--- src/rtl/norm_lzc_pipe_pkg.sv ---
// Shared definitions for the leading-one normaliser: default widths,
// fraction field size and the constant-width helper.
package norm_lzc_pipe_pkg;

    localparam int DEF_W     = 10;
    localparam int DEF_TAG_W = 2;
    localparam int FRAC_BITS = 2;

    // Ceiling log2, never below 1 so a field always has at least one bit.
    function automatic int clog2(input int value);
        int r;
        r = 0;
        for (int i = 0; i < 31; i++) begin
            if ((1 << i) < value) r = i + 1;
        end
        return (r < 1) ? 1 : r;
    endfunction

endpackage

--- src/rtl/norm_lzc_pipe_if.sv ---
// Streaming interface of the normaliser: input word/tag handshake and the
// normalised result bundle with its own handshake.
interface norm_lzc_pipe_if
    import norm_lzc_pipe_pkg::*;
#(
    parameter int W     = DEF_W,
    parameter int TAG_W = DEF_TAG_W
);
    localparam int SW = clog2(W);

    logic                 in_valid;
    logic                 in_ready;
    logic [W-1:0]         in_data;
    logic [TAG_W-1:0]     in_tag;

    logic                 out_valid;
    logic                 out_ready;
    logic [W-1:0]         out_norm;
    logic [SW-1:0]        out_shift;
    logic [SW-1:0]        out_pos;
    logic [FRAC_BITS-1:0] out_frac;
    logic                 out_zero;
    logic                 out_sat;
    logic [TAG_W-1:0]     out_tag;

    modport master (
        output in_valid, in_data, in_tag, out_ready,
        input  in_ready, out_valid, out_norm, out_shift, out_pos,
               out_frac, out_zero, out_sat, out_tag
    );

    modport slave (
        input  in_valid, in_data, in_tag, out_ready,
        output in_ready, out_valid, out_norm, out_shift, out_pos,
               out_frac, out_zero, out_sat, out_tag
    );

endinterface

--- src/rtl/norm_lzc_pipe_lzc_enc.sv ---
// Combinational leading-zero counter: MSB-first priority encoder with an
// all-zero flag; the count reads 0 for an all-zero word.
module lzc_enc
    import norm_lzc_pipe_pkg::*;
#(
    parameter  int W  = DEF_W,
    localparam int SW = clog2(W)
) (
    input  logic [W-1:0]  data,
    output logic [SW-1:0] lzc,
    output logic          zero
);

    // Ascending scan: the highest set bit is the last to write, so it wins.
    always_comb begin
        lzc  = '0;
        zero = 1'b1;
        for (int i = 0; i < W; i++) begin
            if (data[i]) begin
                lzc  = SW'(W - 1 - i);
                zero = 1'b0;
            end
        end
    end

endmodule

--- src/rtl/norm_lzc_pipe.sv ---
// Three-stage leading-one normaliser with a single global stall enable,
// optional shift cap and tag pass-through.
module norm_lzc_pipe
    import norm_lzc_pipe_pkg::*;
#(
    parameter int W         = DEF_W,
    parameter int MAX_SHIFT = W - 1,
    parameter int TAG_W     = DEF_TAG_W
) (
    input  logic            clk,
    input  logic            rst,
    norm_lzc_pipe_if.slave  io
);

    localparam int SW = clog2(W);

    function automatic logic is_sat(input logic [SW-1:0] lzc);
        return int'(lzc) > MAX_SHIFT;
    endfunction

    function automatic logic [SW-1:0] sat_shift(input logic [SW-1:0] lzc);
        if (is_sat(lzc)) return SW'(MAX_SHIFT);
        return lzc;
    endfunction

    logic                 en;

    logic                 vld_p1_d, vld_p1_q;
    logic                 vld_p2_d, vld_p2_q;
    logic                 vld_p3_d, vld_p3_q;

    logic [W-1:0]         data_p1_d, data_p1_q;
    logic [TAG_W-1:0]     tag_p1_d, tag_p1_q;

    logic [SW-1:0]        lzc_c;
    logic                 zero_c;
    logic [W-1:0]         data_p2_d, data_p2_q;
    logic [SW-1:0]        lzc_p2_d, lzc_p2_q;
    logic                 zero_p2_d, zero_p2_q;
    logic [TAG_W-1:0]     tag_p2_d, tag_p2_q;

    logic [SW-1:0]        shift_c;
    logic [W-1:0]         norm_c;
    logic [W-1:0]         norm_p3_d, norm_p3_q;
    logic [SW-1:0]        shift_p3_d, shift_p3_q;
    logic [SW-1:0]        pos_p3_d, pos_p3_q;
    logic [FRAC_BITS-1:0] frac_p3_d, frac_p3_q;
    logic                 zero_p3_d, zero_p3_q;
    logic                 sat_p3_d, sat_p3_q;
    logic [TAG_W-1:0]     tag_p3_d, tag_p3_q;

    // Only a valid, unaccepted result can stall; bubbles always advance.
    assign en          = !(vld_p3_q && !io.out_ready);
    assign io.in_ready = en;

    lzc_enc #(.W(W)) u_lzc (
        .data (data_p1_q),
        .lzc  (lzc_c),
        .zero (zero_c)
    );

    always_comb begin
        vld_p1_d = en ? io.in_valid : vld_p1_q;
        vld_p2_d = en ? vld_p1_q    : vld_p2_q;
        vld_p3_d = en ? vld_p2_q    : vld_p3_q;
    end

    always_comb begin
        // S1: capture word and tag
        data_p1_d  = en ? io.in_data : data_p1_q;
        tag_p1_d   = en ? io.in_tag  : tag_p1_q;

        // S2: leading-zero count and zero flag
        data_p2_d  = en ? data_p1_q : data_p2_q;
        lzc_p2_d   = en ? lzc_c     : lzc_p2_q;
        zero_p2_d  = en ? zero_c    : zero_p2_q;
        tag_p2_d   = en ? tag_p1_q  : tag_p2_q;

        // S3: capped barrel shift and derived fields
        shift_c    = sat_shift(lzc_p2_q);
        norm_c     = data_p2_q << shift_c;
        norm_p3_d  = en ? norm_c   : norm_p3_q;
        shift_p3_d = en ? shift_c  : shift_p3_q;
        pos_p3_d   = pos_p3_q;
        if (en) pos_p3_d = zero_p2_q ? '0 : SW'(W - 1) - lzc_p2_q;
        frac_p3_d  = en ? norm_c[W-2 -: FRAC_BITS] : frac_p3_q;
        zero_p3_d  = en ? zero_p2_q          : zero_p3_q;
        sat_p3_d   = en ? is_sat(lzc_p2_q)   : sat_p3_q;
        tag_p3_d   = en ? tag_p2_q           : tag_p3_q;
    end

    always_ff @(posedge clk or posedge rst) begin
        if (rst) begin
            vld_p1_q <= 1'b0;
            vld_p2_q <= 1'b0;
            vld_p3_q <= 1'b0;
        end else begin
            vld_p1_q <= vld_p1_d;
            vld_p2_q <= vld_p2_d;
            vld_p3_q <= vld_p3_d;
        end
    end

    always_ff @(posedge clk) begin
        data_p1_q  <= data_p1_d;
        tag_p1_q   <= tag_p1_d;
        data_p2_q  <= data_p2_d;
        lzc_p2_q   <= lzc_p2_d;
        zero_p2_q  <= zero_p2_d;
        tag_p2_q   <= tag_p2_d;
        norm_p3_q  <= norm_p3_d;
        shift_p3_q <= shift_p3_d;
        pos_p3_q   <= pos_p3_d;
        frac_p3_q  <= frac_p3_d;
        zero_p3_q  <= zero_p3_d;
        sat_p3_q   <= sat_p3_d;
        tag_p3_q   <= tag_p3_d;
    end

    // Data flops carry no reset; gating by valid keeps idle outputs at zero.
    always_comb begin
        io.out_valid = vld_p3_q;
        io.out_norm  = vld_p3_q ? norm_p3_q  : '0;
        io.out_shift = vld_p3_q ? shift_p3_q : '0;
        io.out_pos   = vld_p3_q ? pos_p3_q   : '0;
        io.out_frac  = vld_p3_q ? frac_p3_q  : '0;
        io.out_zero  = vld_p3_q ? zero_p3_q  : 1'b0;
        io.out_sat   = vld_p3_q ? sat_p3_q   : 1'b0;
        io.out_tag   = vld_p3_q ? tag_p3_q   : '0;
    end

endmodule

--- src/flat_wrapper.sv ---
// flat-port wrapper written by rule: the top's interface ports become plain ports
module norm_lzc_pipe_flat import norm_lzc_pipe_pkg::*;
#(
    parameter int W         = DEF_W,
    parameter int MAX_SHIFT = W - 1,
    parameter int TAG_W     = DEF_TAG_W
)
  (clk, rst, io_in_valid, io_in_data, io_in_tag, io_out_ready, io_in_ready, io_out_valid, io_out_norm, io_out_shift, io_out_pos, io_out_frac, io_out_zero, io_out_sat, io_out_tag);
  norm_lzc_pipe_if #(.W(W), .TAG_W(TAG_W)) io_i ();
  input  logic clk;
  input  logic rst;
  input wire logic [$bits(io_i.in_valid)-1:0] io_in_valid;
  input wire logic [$bits(io_i.in_data)-1:0] io_in_data;
  input wire logic [$bits(io_i.in_tag)-1:0] io_in_tag;
  input wire logic [$bits(io_i.out_ready)-1:0] io_out_ready;
  output wire logic [$bits(io_i.in_ready)-1:0] io_in_ready;
  output wire logic [$bits(io_i.out_valid)-1:0] io_out_valid;
  output wire logic [$bits(io_i.out_norm)-1:0] io_out_norm;
  output wire logic [$bits(io_i.out_shift)-1:0] io_out_shift;
  output wire logic [$bits(io_i.out_pos)-1:0] io_out_pos;
  output wire logic [$bits(io_i.out_frac)-1:0] io_out_frac;
  output wire logic [$bits(io_i.out_zero)-1:0] io_out_zero;
  output wire logic [$bits(io_i.out_sat)-1:0] io_out_sat;
  output wire logic [$bits(io_i.out_tag)-1:0] io_out_tag;
  assign io_i.in_valid = io_in_valid;
  assign io_i.in_data = io_in_data;
  assign io_i.in_tag = io_in_tag;
  assign io_i.out_ready = io_out_ready;
  assign io_in_ready = io_i.in_ready;
  assign io_out_valid = io_i.out_valid;
  assign io_out_norm = io_i.out_norm;
  assign io_out_shift = io_i.out_shift;
  assign io_out_pos = io_i.out_pos;
  assign io_out_frac = io_i.out_frac;
  assign io_out_zero = io_i.out_zero;
  assign io_out_sat = io_i.out_sat;
  assign io_out_tag = io_i.out_tag;
  norm_lzc_pipe #(.W(W), .MAX_SHIFT(MAX_SHIFT), .TAG_W(TAG_W)) u_core (.clk(clk), .rst(rst), .io(io_i));
endmodule
--- config.mk ---
export PLATFORM = asap7
export DESIGN_NAME = norm_lzc_pipe_flat
export DESIGN_NICKNAME = d
export VERILOG_FILES = /design/src/rtl/norm_lzc_pipe_pkg.sv /design/src/rtl/norm_lzc_pipe_if.sv /design/src/rtl/norm_lzc_pipe_lzc_enc.sv /design/src/rtl/norm_lzc_pipe.sv /design/src/flat_wrapper.sv
export SDC_FILE = /design/constraint.sdc
export NUM_CORES = 1
export LEC_CHECK = 0
export ABC_AREA = 1
export BUFFER_PORTS_ARGS = -buffer_cell BUFx2_ASAP7_75t_R
export CAP_MARGIN = 20
export CORE_UTILIZATION = 52
export CORNER = BC
export CTS_CLUSTER_DIAMETER = 30
export DETAILED_ROUTE_END_ITERATION = 7
export PLACE_DENSITY = 0.78
export RECOVER_POWER = 25
export SYNTH_ARGS = -nofsm -noshare
export SYNTH_HDL_FRONTEND = slang
export SYNTH_SLANG_ARGS = --single-unit
--- constraint.sdc ---
# times in ps, capacitances in fF
create_clock -name clk -period 181 [get_ports clk]
set_clock_uncertainty 20 [all_clocks]
set_input_delay 18.1 -clock clk [delete_from_list [all_inputs] [get_ports clk]]
set_output_delay 18.1 -clock clk [all_outputs]
set_load 10 [all_outputs]
# Yosys cells after proc, flatten, opt, wreduce, memory -nomap -nowiden
# Index checks and enable logic that the tools add are counted.
# Widths: inputs -> output; s select.
# totals
ff_bits	56
# op_classes
addsub	1
n_lt_le_gt_ge	1
n_shift	1
muxes	20
n_reduce_logical	7
# op_table
operator	n
$mux 4	6
$mux 3	4
$mux 10	1
$shl 10x4->10	1
$reduce_or 9->1	1
$mux 2	4
$reduce_or 8->1	1
$mux 1	5
$gt 4x4->1 const B	1
$reduce_or 4->1	1
$sub 4x4->4 const A	1
$logic_not 1->1	2
$reduce_or 2->1	1
$logic_and 1x1->1	1

# Depth between registers and ports, before layout
# Gate-level depths: netlist of run 1.
# logic_depth
depth_word	9
depth_mapped	9
ltp_nobuf	7

# By module
# From an unflattened synthesis of run 1, not the netlist that was laid out.
# hier_totals
cells_unflattened	315
hier_area_um2	40.080
# by_module_without_submodules
module	n_inst	cells_each	area_each_um2	seq_area_each_um2
norm_lzc_pipe	1	291	38.098	16.009
lzc_enc	1	24	1.983	0.000

# Worst setup path after synthesis of run 1
# No wires, ideal clock.
# synth_path
path_type	register to register
start	register u_core.lzc_p2_q[0]
end	register u_core.norm_p3_q[6]
arrival_ps	173.5
required_time_ps	145.7
slack_ps	-27.8
path_stages_with_launch	9
n_path_buf	1
period_less_slack_ps	208.8
path_cell_list	DFFHQNx1 INVx1 NOR2x2 BUFx6f NAND2x2 OAI21x1 AOI21x1 AOI21x1 NAND2x1
# synth_between
elab_chain_cells	4
# synth_rtl
element	line_no	source
start: declaration	norm_lzc_pipe.sv:38	logic [SW-1:0] lzc_p2_d, lzc_p2_q;
start signal: assignment	norm_lzc_pipe.sv:108	lzc_p2_q <= lzc_p2_d;
$gt 4x4->1	norm_lzc_pipe.sv:18	return int'(lzc) > MAX_SHIFT;
$mux 1	norm_lzc_pipe.sv:22	if (is_sat(lzc)) return SW'(MAX_SHIFT);
$mux 4 (*)	norm_lzc_pipe.sv:23	return lzc;
$shl 10x4->10 (*)	norm_lzc_pipe.sv:81	norm_c = data_p2_q << shift_c;
end signal: assignment	norm_lzc_pipe.sv:111	norm_p3_q <= norm_p3_d;
end: declaration	norm_lzc_pipe.sv:44	logic [W-1:0] norm_p3_d, norm_p3_q;
# Mark *: on every way between the ends. The rest lies on a longest branch, timed or not.
# A chain may end at the register's enable or synchronous reset.

# Worst setup path in the final report of run 1
# layout_path
start	register u_core.vld_p3_q (netlist: u_core.io.out_valid)
end	output port io_out_norm[4]
# layout_between
elab_chain_cells	1
# layout_rtl
element	line_no	source
start: declaration	norm_lzc_pipe.sv:30	logic vld_p3_d, vld_p3_q;
start signal: assignment	norm_lzc_pipe.sv:100	vld_p3_q <= vld_p3_d;
$mux 10	norm_lzc_pipe.sv:123	io.out_norm = vld_p3_q ? norm_p3_q : '0;
end: declaration	flat_wrapper.sv:18	output wire logic [$bits(io_i.out_norm)-1:0] io_out_norm;
# No other way between the ends.

==> impl_summary.md, run 1 <==
Floorplanning
The total area inside the core boundary comes to 71.4 um2. The chip width is 10.6 um. Once the floorplan was initialized, standard cells occupied 53.6% of the core. The number of placed I/O pins is 42.

The overall die height is 10.6 um. The die covers 112 um2. After floorplanning, the core was divided into 31 placement rows.

Layout
The proportion of layout cells with a drive suffix above 1 is 53.3%. For this run, the post-layout net count is 463. The layout overhead on the synthesized area is 59.5%.

The utilization after layout is 85.5%. The number of antenna diodes in the final layout is 0. With fillers left out, the area of the finished cells amounts to 61.1 um2.

Run
Across the run, the number of max-cap violations was 0.

STA
Across all setup checks in the final design, the least slack found is -40.0 ps. The worst hold slack is 1.38 ps. Setup violations remaining at the end of the flow were counted as 80. The number of endpoints with negative hold slack in the final report came to 0. The final critical path takes up 122% of the cycle.

Setup repair after global routing could not meet its margin everywhere. The number of pins exceeding their max-slew limit in the final report is 0. The worst pin sits at a relative slew slack of 83.6%. For the pin with the worst max-slew slack, the measured transition is 52.6 ps. Setup total negative slack on the finished layout was measured at -1800 ps. The smallest clock period supported by the final layout is computed as 221 ps. Timing would allow up to 4520 MHz.

Global route
The wire length of the first global-routing pass is 1.39 mm. The largest net degree at the start of global routing is 18. The final global-route overflow total is 0. The global router's overall resource usage is 9.65%. The via count of the first global-routing pass is 2,950.

Clock tree
TritonCTS built the clock tree. The number of sinks on the clock net is 54. The clock-pin transition on the worst setup and hold timing paths is 41 ps.

The maximum buffer depth of the clock tree is 2. The master cell of the clock root buffer is BUFx2. CTS built an H-tree with a depth of 2. Counting the buffers created by CTS gives 5. The later pin in the worst-skew pair is clocked with a latency of 46 ps.

Critical path
For this design, the slowest cell found on the critical path is DFFASRHQNx1. Of all nets on the critical path, the largest fanout is 7. The top cell family by delay on the critical path is buffers and inverters.

Counting stages on the worst path, the most repeated cell is BUFx6f. On the worst path, the slowest cell contributes a delay of 55 ps. The worst setup path is captured at an output pin. The critical path in this run is classified as reg -> out. The critical path goes through BUFx6f -> BUFx6f -> BUFx6f -> NOR2x2 -> BUFx6f.

The buffer and inverter count on the worst path is 4. The category of the worst setup path launch point is a register. The critical path arrival is 183 ps. The data required time of the worst path is 143 ps.

Yosys
For this run, the number of Yosys warnings is 1. The top cell type's share of synthesized area is 38.8%. For this run, the leading register cell type out of synthesis is DFFHQNx1. The cell type with the highest aggregate area in the netlist is DFFHQNx1. The synthesized flop and latch total is 54. The distinct cell type count after synthesis is 28. In the synthesized netlist, the cells that appear most often are NOR2x1 (52), DFFHQNx1 (51), AO21x1 (38), INVx1 (31), OAI21x1 (23). In the synthesized netlist, the number of instances is 295. By area the synthesized netlist is led by DFFHQNx1 (39%), NOR2x1 (12%), AO21x1 (8.7%).

Among all cell types in the netlist, the one instantiated most often is NOR2x1. After synthesis the cells add up to 38.3 um2. The share of the yosys chip area belonging to registers is 41.8%.

After synthesis, the share of flip-flops with an asynchronous set or reset is 5.56%. Averaged over all synthesized cells, the footprint is 0.130 um2.

Power and ir drop
In this run the power density over the cells is 51,800 mW/mm2. Of the total power, combinational logic draws 64.1%. The net switching power figure is 0.00139 W. Power comes to 0.00316 W. The leakage power of the design is 41.1 nW. The share of total power dissipated in sequential elements is 29.2%. The internal power of the cells totals 0.00177 W. IR analysis of the VDD net gives a maximum drop of 14,800 uV.

The clock network burns 6.7% of the power. The share of total power consumed by net switching is 44.0%.

Drt
The detailed-route wire length is 1.08 mm. The via density per instance is 6.39. The first-pass iteration count of the detailed router is 4. The antenna violation net count after detailed routing is 0. The average detailed-routed wire length per instance is 2.11 um.

After detailed routing, the number of remaining DRC violations is 0. The violation count after the first detailed-route iteration is 37. The via total after detailed routing is 3,259.

Status
The checks that failed: setup timing. The run finished, with violations left.

Place
Input and output buffers added on the ports amount to 41. Summing all placed instances gives a cell area of 46.3 um2. The final estimated routing congestion in global placement is 0.530. The half-perimeter wire length after placement is 514 um.

Worst hold path
The worst hold path belongs to the class in -> reg.
## through the flow
| step | setup WS, ps | cells |
|---|---|---|
| 2_1_floorplan | -20.3 | 297 |
| 3_3_place_gp | -1.99 | 419 |
| 3_5_place_dp | -4.83 | 419 |
| 4_1_cts | -26.1 | 492 |
| 5_1_grt | -45.6 | 510 |
| 6_report | -40.0 | 510 |
## timing repair
item,CTS,global route
cloned,2,6
resized for setup,118,74
setup buffers,14,15
hold buffers,50,1
setup endpoints to repair,33,73
pin swaps,7,14
hold endpoints to repair,22,1
## metal layers
layer | GRT usage (%) | wire length (um) | vias to the layer above | part of all wire [%]
M7 | 0 | 0 | - | 0
M6 | 0 | 0 | 0 | 0
M5 | 1.98 | 56 | 0 | 5.2
M4 | 2.59 | 104 | 45 | 9.7
M3 | 22.1 | 590 | 210 | 55
M2 | 19.5 | 324 | 1747 | 30
M1 | - | - | 1257 | -
## state kept, by name, summed over array words and instances (netlist names), 2 cells and up
| signal | flops |
|---|---|
| u_core.norm_p3_q | 9 |
| u_core.shift_p3_q | 4 |
| u_core.tag_p3_q | 2 |
| u_core.lzc_p2_q | 4 |
| u_core.pos_p3_q | 4 |
| u_core.tag_p1_q | 2 |
| u_core.tag_p2_q | 2 |
| u_core.data_p2_q | 10 |
| u_core.data_p1_q | 10 |
## kinds of logic after synthesis
| group | Yosys count | share of synthesized area [%] |
|---|---|---|
| simple gates | 96 | 24.3 |
| compound gates | 92 | 25.7 |
| flops | 54 | 41.8 |
| buf+inv | 51 | 7.69 |
| xor+xnor | 1 | 0.419 |
| other cells | 1 | 0.114 |
## worst register-to-register path: cells and delay by family (launching register included)
family	cells	stage delay (ps)
DFF	1	54
AOI/OAI and AO/OA	2	19
buffers and inverters	5	65
and+or+nand+nor	3	44
## final timing paths
kind	from	to	slack, ps	cells past startpoint
max	u_core.io.out_valid	io_out_norm[4]	-40	5
min	io_in_data[4]	u_core.data_p1_q[4]	1	5
max reg2reg	u_core.io.out_valid	u_core.norm_p3_q[8]	-34	10
min reg2reg	u_core.tag_p2_q[0]	u_core.tag_p2_q[0]	17	1
max in group asynchronous	rst	u_core.io.out_valid	122	7
min in group asynchronous	rst	u_core.vld_p2_q	4	7
## power by group through the flow
stage / registers (W) / clock network (W) / logic [W]
finish: 0.000924 / 0.000212 / 0.00202
detailed placement: 0.000916 / 0 / 0.00142
floorplan: 0.000903 / 0 / 0.00115
global placement: 0.000913 / 0 / 0.00141
CTS: 0.000903 / 0.000206 / 0.00178
global route: 0.000934 / 0.000222 / 0.00208
## layout make-up
type,count,area [um2]
Clock buffer,7,0.554
Clock inverter,1,0.0729
Fill cell,231,10.4
Inverter,34,1.68
Multi-Input combinational cell,189,21.9
Sequential cell,54,16.0
Tap cell,62,1.81
Tie cell,3,0.131
Timing Repair Buffer,160,19.0
## placed cells by master (no fill, tap or decap), types with 8 or more instances in the layout
| master | count |
|---|---|
| BUFx3 | 29 |
| BUFx2 | 72 |
| AND2x2 | 8 |
| INVx1 | 25 |
| AO21x1 | 38 |
| BUFx12f | 16 |
| NAND2x1 | 11 |
| NOR2x2 | 40 |
| OAI21x1 | 23 |
| BUFx6f | 47 |
| AOI21x1 | 15 |
| DFFHQNx1 | 51 |
| NOR2x1 | 16 |
(Power assumes the default switching activity.)
==> inputs of run 2 (changes only) <==
CORE_UTILIZATION = 45   (was 52)
PLACE_DENSITY = 0.69   (was 0.78)
TNS_END_PERCENT = 50   (was unset)
==> impl_summary.md, run 2 (synthesized netlist as in run 1, its figures left out) <==
Power and ir drop
The cell-internal power is 0.00148 W (-16%). The net switching power figure is 0.00118 W (-15%). The areal power density over the cells came to 50,200 mW/mm2 (-3.0%).

The total power came to 0.00266 W (-16%). The part of the power in the clock network came to 8.0% (+1.3 points). The leakage power of the design is 32.3 nW (-21%). The combinational cell fraction of total power came to 58.9% (-5.2 points). The share of total power consumed by net switching is 44.4% (+0.34 points).

The worst IR drop on VDD came to 13,000 uV (-12%). The fraction of power consumed by sequential logic came to 33.1% (+3.9 points).

STA
Setup repair after global routing could not meet its margin everywhere. The post-route fraction of the period consumed by the critical path is 111% (-11 points). The transition time at the pin with the least slew margin is 47.6 ps (-5.02 ps). The number of pins exceeding their max-slew limit in the final report was 0 (unchanged). The worst relative slew slack is 85.1% (+1.6 points). The slack of the critical path is -20.4 ps (+19.6 ps). The number of endpoints with negative hold slack in the final report was 0 (unchanged). The maximum operating frequency is 4960 MHz (+9.7%). The number of failing setup endpoints in the final timing report is 56 (-30%).

The final critical delay including setup and external delays is 201 ps (-19.6 ps).

Drt
The via density per instance was 5.83 (-8.8%). The final routed DRC violation total was 0 (unchanged). The detailed-route wire length is 706 um (-34%). The via total after detailed routing is 2,828 (-13%). The first-pass iteration count of the detailed router came to 2 (-2).

The violation count after the first detailed-route iteration came to 58 (+57%). The average detailed-routed wire length per instance is 1.46 um (-31%). The antenna violation net count after detailed routing is 0 (unchanged).

Place
The final estimated routing congestion in global placement is 0.536 (+1.1%). The half-perimeter wire length after placement is 516 um (+0.49%). The total of buffers placed on input and output ports is 41 (unchanged). The area of placed instances is 44.7 um2 (-3.5%).

Layout
The post-route standard cell area excluding fillers is 52.9 um2 (-13%). In the layout the commonest cells are BUFx2 (79), DFFHQNx1 (51), NOR2x1 (48), AO21x1 (38), BUFx6f (30). From synthesis to final layout, the design area changed by 38.3%. The final net count is 434 (-6.3%).

The antenna cell count is 0 (unchanged). The largest registers in the layout are u_core.data_p1_q (10), u_core.data_p2_q (10), u_core.norm_p3_q (9). The leading cell type in the layout, fill and taps excluded is BUFx2. The proportion of layout cells with a drive suffix above 1 is 41.8% (-12 points).

Critical path
For this design, the slowest cell found on the critical path is DFFASRHQNx1. The critical path arrival is 163 ps (-20 ps). The largest stage delay on the critical path is 51 ps (-4 ps).

The data required time of the worst path is 143 ps (about the same). The worst setup path is captured at an output pin. Walking the worst path, the cells encountered are BUFx10 -> NOR2x1 -> BUFx6f. The critical path in this run is classified as reg -> out. STA classifies the critical path startpoint as a register.

The maximum fanout encountered on the critical timing path is 23 (+16).

Status
The final reports fail on setup timing. The flow ran to the end, but the final reports show violations.

Clock tree
The number of buffers added by the clock tree synthesis step came to 5 (unchanged). The H-tree depth is 2 (unchanged). The number of sinks on the clock net is 54 (unchanged). The maximum buffer depth of the clock tree was 2 (unchanged).

The clock-pin transition on the worst setup and hold timing paths was 37 ps (-4 ps). TritonCTS built the clock tree. The master cell of the clock root buffer is BUFx2. The clock latency of the later-clocked register in the worst-skew pair is 45 ps (-2 ps).

Floorplanning
The full die area came to 126 um2 (+13%). The chip width is 11.2 um (+6.1%). The number of rows in the core area is 33 (+6.5%). The overall die height is 11.2 um (+6.1%). The core footprint is 81.8 um2 (+15%). The starting utilization of the core area is 46.8% (-6.8 points). The number of placed I/O pins came to 42 (unchanged).

Global route
The largest net degree at the start of global routing is 27 (+9). The final global-route overflow total was 0 (unchanged). The wire length of the first global-routing pass is 1.19 mm (-14%). The global router's overall resource usage is 7.21% (-2.4 points).

The via count of the first global-routing pass is 2,655 (-10%).

Worst hold path
The class of the worst hold path is in -> reg.

Run
The number of max-capacitance violations reported is 0 (unchanged).
run 2: cell count changes in the layout (fill, tap and decap cells not counted), sizes merged:
| cell | previous run | this run |
|---|---|---|
| BUF | 167 | 138 |
run 2: per-stage QoR:
stage | setup TNS, ps | util, % | hold WS [ps] | cells | setup WS [ps]
after global placement | -8.09 | 54.6 | 4.04 | 414 | -5.04
after floorplan | -284 | - | -11.2 | 297 | -20.3
final | -599 | 64.7 | 1.77 | 485 | -20.4
after CTS | -474 | 63.4 | 0.332 | 483 | -24.2
after detailed placement | -23.8 | 54.6 | 3.84 | 414 | -7.22
after global routing | -1023 | 64.7 | 0.575 | 485 | -28.3
run 2: worst max-delay path: cells and delay by family, from the launching register on:
kind	cells	cell delay, ps
DFF	1	51
buffers and inverters	2	47
and+or+nand+nor	1	16
run 2: final timing paths:
kind                                           from  slack, ps  cells past startpoint            endpoint
worst max register to register  u_core.io.out_valid        -18                      7    u_core.zero_p2_q
worst max-delay path            u_core.io.out_valid        -20                      3      io_out_norm[6]
worst min register to register   u_core.tag_p2_q[0]         16                      1  u_core.tag_p2_q[0]
min in group asynchronous                       rst          5                      7     u_core.vld_p1_q
worst min-delay path                   io_in_tag[0]          2                      5  u_core.tag_p1_q[0]
max in group asynchronous                       rst        120                      7     u_core.vld_p2_q
run 2: repair_timing:
item,4_1_cts,5_1_grt
gates resized for setup,79,20
pin swaps,2,3
gates cloned,0,0
hold endpoints to repair,23,0
hold buffers,58,0
setup buffers,3,2
endpoints found under the setup margin,35,54
run 2: routing by layer:
metal / share of wire, % / wire length [um] / GRT usage [%] / up-vias
M7: 0 / 0 / 0 / -
M6: 0 / 0 / 0 / 0
M5: 0.99 / 7 / 1.27 / 0
M4: 8.1 / 57 / 2.52 / 17
M3: 51 / 361 / 15.2 / 122
M2: 40 / 280 / 15.9 / 1490
M1: - / - / - / 1199
run 2: cell type report:
type	instances	area [um2]
fill	398	28.9
multi-input combinational	189	19.5
sequential	54	16.0
timing repair buffer	131	13.0
tap	66	1.92
inverter	34	1.63
clock buffer	7	0.554
tie	3	0.131
clock inverter	1	0.117
run 2: power by group through the flow:
stage,logic [W],registers [W],clock network (W)
CTS,0.00152,0.000877,0.000214
floorplan,0.00111,0.000886,0
detailed placement,0.00134,0.000898,0
finish,0.00156,0.000881,0.000212
global placement,0.00133,0.000896,0
global route,0.00162,0.000892,0.000227
